`config.mk`:
```
export PLATFORM = asap7
export DESIGN_NAME = mul_shift_add_seq
export DESIGN_NICKNAME = d
export VERILOG_FILES = /design/src/rtl/mul_shift_add_seq.sv
export SDC_FILE = /design/constraint.sdc
export NUM_CORES = 1
export LEC_CHECK = 0
export BUFFER_PORTS_ARGS = -buffer_cell BUFx2_ASAP7_75t_R
export CAP_MARGIN = 20
export CORE_AREA = 1 1 17.2 9.4
export CORNER = WC
export DETAILED_ROUTE_END_ITERATION = 6
export DIE_AREA = 0 0 18.2 10.4
export GPL_TIMING_DRIVEN = 0
export PLACE_DENSITY = 0.75
export SLEW_MARGIN = 40
export SYNTH_ARGS = -nofsm -noshare
export SYNTH_HDL_FRONTEND = slang
export SYNTH_SLANG_ARGS = --single-unit
```
`constraint.sdc`:
```
# times in ps, capacitances in fF
create_clock -name clk -period 1220 [get_ports clk]
set_input_delay 244 -clock clk [delete_from_list [all_inputs] [get_ports clk]]
set_output_delay 244 -clock clk [all_outputs]
set_load 2 [all_outputs]
```
`src/rtl/mul_shift_add_seq.sv`:
```
// mul_shift_add_seq
//   Sequential shift-and-add multiplier. One partial product per clock, with an
//   optional early exit once the remaining multiplier bits are all zero.
//   Operands are treated as signed or unsigned, selected at run time. The unit
//   multiplies the magnitudes and negates the result at the end if needed.
//
// Parameters
//   WIDTH       operand width (>= 2); the product is 2*WIDTH bits
//   EARLY_TERM  1: leave CALC when the remaining multiplier is zero
//               0: always spend WIDTH cycles in CALC
//
// Ports
//   clk       in   rising-edge clock
//   rst_n     in   asynchronous active-low reset
//   start     in   operation request, sampled only while idle
//   signed_i  in   1: a_in/b_in are two's complement (latched with start)
//   a_in      in   multiplicand (latched with start)
//   b_in      in   multiplier (latched with start)
//   busy      out  high from the cycle after an accepted start through the done cycle
//   done      out  one-cycle pulse; product is valid from this cycle on
//   product   out  result, held until the next accepted start
module mul_shift_add_seq #(
   parameter int unsigned WIDTH      = 8,
   parameter bit          EARLY_TERM = 1'b1
) (
   input  logic                 clk,
   input  logic                 rst_n,
   input  logic                 start,
   input  logic                 signed_i,
   input  logic [WIDTH-1:0]     a_in,
   input  logic [WIDTH-1:0]     b_in,
   output logic                 busy,
   output logic                 done,
   output logic [2*WIDTH-1:0]   product
);

   localparam int unsigned CW = $clog2(WIDTH + 1);

   typedef enum logic [1:0] {
      S_IDLE,
      S_CALC,
      S_FIN
   } state_t;

   state_t               state_q,   state_d;
   logic [2*WIDTH-1:0]   ma_sh_q,   ma_sh_d;
   logic [WIDTH-1:0]     mb_q,      mb_d;
   logic [2*WIDTH-1:0]   acc_q,     acc_d;
   logic [CW-1:0]        cnt_q,     cnt_d;
   logic                 neg_q,     neg_d;
   logic                 busy_q,    busy_d;
   logic                 done_q,    done_d;
   logic [2*WIDTH-1:0]   product_q, product_d;

   logic [WIDTH-1:0]     a_mag;
   logic [WIDTH-1:0]     b_mag;

   always_comb begin
      // Magnitudes stay unsigned in WIDTH bits, so the most negative value
      // maps onto 2^(WIDTH-1) without overflow.
      a_mag     = (signed_i && a_in[WIDTH-1]) ? -a_in : a_in;
      b_mag     = (signed_i && b_in[WIDTH-1]) ? -b_in : b_in;

      state_d   = state_q;
      ma_sh_d   = ma_sh_q;
      mb_d      = mb_q;
      acc_d     = acc_q;
      cnt_d     = cnt_q;
      neg_d     = neg_q;
      busy_d    = busy_q;
      done_d    = 1'b0;
      product_d = product_q;

      unique case (state_q)
         S_IDLE: begin
            // busy_q is still high during the done cycle (state already IDLE);
            // a start seen then is ignored, which gives the one-cycle gap when
            // start is held high.
            if (start && !busy_q) begin
               ma_sh_d   = {{WIDTH{1'b0}}, a_mag};
               mb_d      = b_mag;
               neg_d     = signed_i & (a_in[WIDTH-1] ^ b_in[WIDTH-1]);
               acc_d     = '0;
               cnt_d     = CW'(WIDTH);
               product_d = '0;
               busy_d    = 1'b1;
               state_d   = S_CALC;
            end else begin
               busy_d    = 1'b0;
            end
         end
         S_CALC: begin
            if (mb_q[0]) begin
               acc_d = acc_q + ma_sh_q;
            end
            ma_sh_d = ma_sh_q << 1;
            mb_d    = mb_q >> 1;
            cnt_d   = cnt_q - CW'(1);
            if ((cnt_d == '0) || (EARLY_TERM && (mb_d == '0))) begin
               state_d = S_FIN;
            end
         end
         S_FIN: begin
            product_d = neg_q ? -acc_q : acc_q;
            done_d    = 1'b1;
            state_d   = S_IDLE;
         end
         default: begin
            state_d = S_IDLE;
         end
      endcase
   end

   always_ff @(posedge clk or negedge rst_n) begin
      if (!rst_n) begin
         state_q   <= S_IDLE;
         ma_sh_q   <= '0;
         mb_q      <= '0;
         acc_q     <= '0;
         cnt_q     <= '0;
         neg_q     <= 1'b0;
         busy_q    <= 1'b0;
         done_q    <= 1'b0;
         product_q <= '0;
      end else begin
         state_q   <= state_d;
         ma_sh_q   <= ma_sh_d;
         mb_q      <= mb_d;
         acc_q     <= acc_d;
         cnt_q     <= cnt_d;
         neg_q     <= neg_d;
         busy_q    <= busy_d;
         done_q    <= done_d;
         product_q <= product_d;
      end
   end

   assign busy    = busy_q;
   assign done    = done_q;
   assign product = product_q;

endmodule
```
==> results_dict.tcl <==
set metrics [dict create \
    status "completed" \
    synth_xor_area_share_pct 12.3 \
    crit_chain "INVx1, FAx1, MAJx2, MAJx2, OA211x2, OA21x2, OA211x2, OA31x2, OAI22x1" \
    period_needed_ps 609 \
    cts_tree "built" \
    grt.total_usage_pct 9.02 \
    leakagePower_nw 791 \
    fp.dieH_um 10.4 \
    max_cap_viol_count 0 \
    dominantRegCellSynth "DFFASRHQNx1" \
    finalHoldViolations 0 \
    io_buffers 37 \
    cts-resized-gates 0 \
    wl_per_cell_um 2.15 \
    nFillCells 724 \
    synth-compound-area-share_pct 28.2 \
    grt_max_degree 29 \
    period_share_pct 49.9 \
    grt_pass1_wl_um 2190 \
    fin_worst_skew_ps 6.07 \
    synth.distinct_cells 40 \
    grt_pass1_vias 4287 \
    combPwrFrac_pct 64.1 \
    cpPeakStageDelay_ps 128 \
    clk_path_buf_depth 2 \
    firstDrtPassIters 4 \
    totalPowerFinal_w 0.000356 \
    rows 30 \
    ir_drop_uv 1520 \
    clk_latency_ps 92 \
    vias_per_cell 7.69 \
    ys_async_sr_fraction_pct 100 \
    core-area_um2 131 \
    dr_total_vias 4991 \
    swShare_pct 42.7 \
    switching_power_w 0.000152 \
    crit_required_ps 1281 \
    final-setup-viol-count 0 \
    drt_wl_total_um 1390 \
    worst_pin_slew_ps 167 \
    synth_warnings 1 \
    power_frac_seq_pct 24.7 \
    h-tree-depth 3 \
    intPower_w 0.000203 \
    relSlewSlack_pct 47.9 \
    ys_seq_area_share_pct 36.2 \
    syn_area_um2 68.1 \
    cp-start-kind "register" \
    placed_area_um2 75.9 \
    maxSlewViolCount 0 \
    grt-ovfl-total 0 \
    hp-class "register to register" \
    initial_core_util_pct 52.0 \
    die-area_um2 189 \
    nets 605 \
    ys_ff_latch 65 \
    avgSynthCellArea_um2 0.145 \
    clk_pin_slew_ps 35 \
    syn2layout_area_growth_pct 14.3 \
    yosys.area_share.adder_pct 1.26 \
    drtAntennaViolNets 0 \
    path_max_fanout 6 \
    final_cell_area_um2 77.8 \
    synth-simple-area-share_pct 14.1 \
    cp.arrival_ps 670 \
    drive_above_1_share_pct 39.0 \
    grt_setup_unrepaired "false" \
    cts-root-buf "BUFx4" \
    syn_inst 470 \
    setup_tns_ps 0 \
    cts_sinks 65 \
    p_per_area_nw_per_um2 4570 \
    num_antenna_cells 0 \
    cpMaxStageDelayCell "DFFASRHQNx1" \
    max_freq_ghz 1.64 \
    cts_hold_buf 0 \
    gp_congestion 0.586 \
    crit_path_end_kind "register" \
    drc 0 \
    first_iter_violations 81 \
    critical_path_class "register to register" \
    chipWidth_um 18.2 \
    cts_buffers 9 \
    synth_comb_area_leader "compound AO/OA/AOI/OAI gates" \
    post-cts-setup-buffer-count 0 \
    clkPwrFrac_pct 11.2 \
    dpl.hpwl_um 1070 \
    ioPinCount 38 \
]
## worst paths after layout
path                       cells past startpoint               startpoint  slack, ps                 endpoint
setup / recovery                               9     acc_q[1]$_DFFE_PN0P_        611    acc_q[14]$_DFFE_PN0P_
max in group asynchronous                      2                    rst_n        978           done$_DFF_PN0_
hold reg to reg                                1  product[10]$_DFFE_PN0P_         82  product[10]$_DFFE_PN0P_
setup reg to reg                               9     acc_q[1]$_DFFE_PN0P_        611    acc_q[14]$_DFFE_PN0P_
min in group asynchronous                      1                    rst_n        153  ma_sh_q[12]$_DFFE_PN0P_
hold / removal                                 1  product[10]$_DFFE_PN0P_         82  product[10]$_DFFE_PN0P_
## stage by stage
step / setup WS (ps) / util [%] / instances / hold slack [ps]
floorplan: 665 / - / 534 / 79.7
global placement: 632 / 57.6 / 631 / 83.0
detailed placement: 623 / 58.0 / 633 / 82.4
CTS: 620 / 59.5 / 649 / 81.9
global route: 609 / 59.5 / 649 / 84.7
finish: 611 / 59.5 / 649 / 81.8
## cell usage in the layout (no fill, tap or decap), types with 3 or more instances in the layout
cell,Yosys,layout
DFFASRHQNx1,65,65
TIEHIx1,1,65
BUFx2,28,64
INVx1,47,47
XNOR2x2,34,34
AO21x1,32,32
OA21x2,26,26
OAI22x1,25,25
OAI21x1,23,23
NAND2x1,20,20
AND3x1,17,17
AND2x2,16,16
XOR2x2,14,14
NOR2x1,11,11
BUFx4,2,11
OR3x1,10,10
OA211x2,10,10
OA22x2,10,10
AND4x1,10,10
AO32x1,9,9
OR2x2,9,9
BUFx3,7,7
OA222x2,6,6
MAJx2,5,5
XNOR2x1,4,4
OR4x1,4,4
AOI211x1,4,4
NAND3x1,4,4
AOI21x1,3,3
AO31x2,3,3
## cells by family after synthesis
kind of cell	count (synthesis)
compound gates	156
xor+xnor	52
fa+ha+maj	6
buf+inv	87
flops	65
other cells	1
simple gates	103
## power by group through the flow
stage / clock [W] / combinational, W / sequential, W
2_1_floorplan: 0 / 0.000197 / 0.0000864
3_3_place_gp: 0 / 0.000223 / 0.0000888
3_5_place_dp: 0 / 0.000227 / 0.0000891
4_1_cts: 0.0000400 / 0.000227 / 0.0000879
5_1_grt: 0.0000414 / 0.000238 / 0.0000892
6_report: 0.0000397 / 0.000228 / 0.0000881
## worst max-delay path, delay by kind of cell, from the launching register on
family | cells | cell delay, ps
adder cells (fa/ha/maj) | 3 | 161
flip-flops | 1 | 128
AO/OA/AOI/OAI | 5 | 230
buffers and inverters | 1 | 56
## metal layers
metal  wire length (um)  GRT usage, %  share of wire (%)
M7                    0             0                  0
M6                    0             0                  0
M5                   27          1.65                1.9
M4                  188          3.02                 13
M3                  591          14.7                 42
M2                  587          25.3                 42
## registers in the layout, indices dropped and copies added, names as in the netlist, 2 cells and up
signal	count
ma_sh_q	16
state_q	2
acc_q	16
mb_q	8
product	16
cnt_q	4
## cells in the mapped netlist (all sizes together) (9+ instances only)
master	number	area, um^2
OA22	10	1.46
NOR2	11	0.962
OAI21	23	2.68
AND3	17	1.49
INV	47	2.06
AO21	32	2.80
XNOR2	38	6.15
OA211	10	1.17
OR2	9	0.787
OR3	10	0.875
AND2	16	1.40
DFFASRHQN	65	24.6
XOR2	14	2.25
AND4	10	1.02
BUF	40	3.27
AO32	9	1.05
OAI22	25	3.65
NAND2	20	1.75
OA21	26	2.65
## layout make-up
class                   count  area, um^2  area share (%)
plain buffers              40        3.27            4.20
well taps                  60        1.75            2.25
clock inverters             3       0.233           0.300
repair buffers             39        3.30            4.23
flip-flops and latches     65        24.6            31.7
inverters                  47        2.06            2.64
tie cells                  65        2.84            3.65
multi-input cells         317        38.1            48.9
clock buffers              13        1.68            2.15
Power figures use the tool's default switching activity.
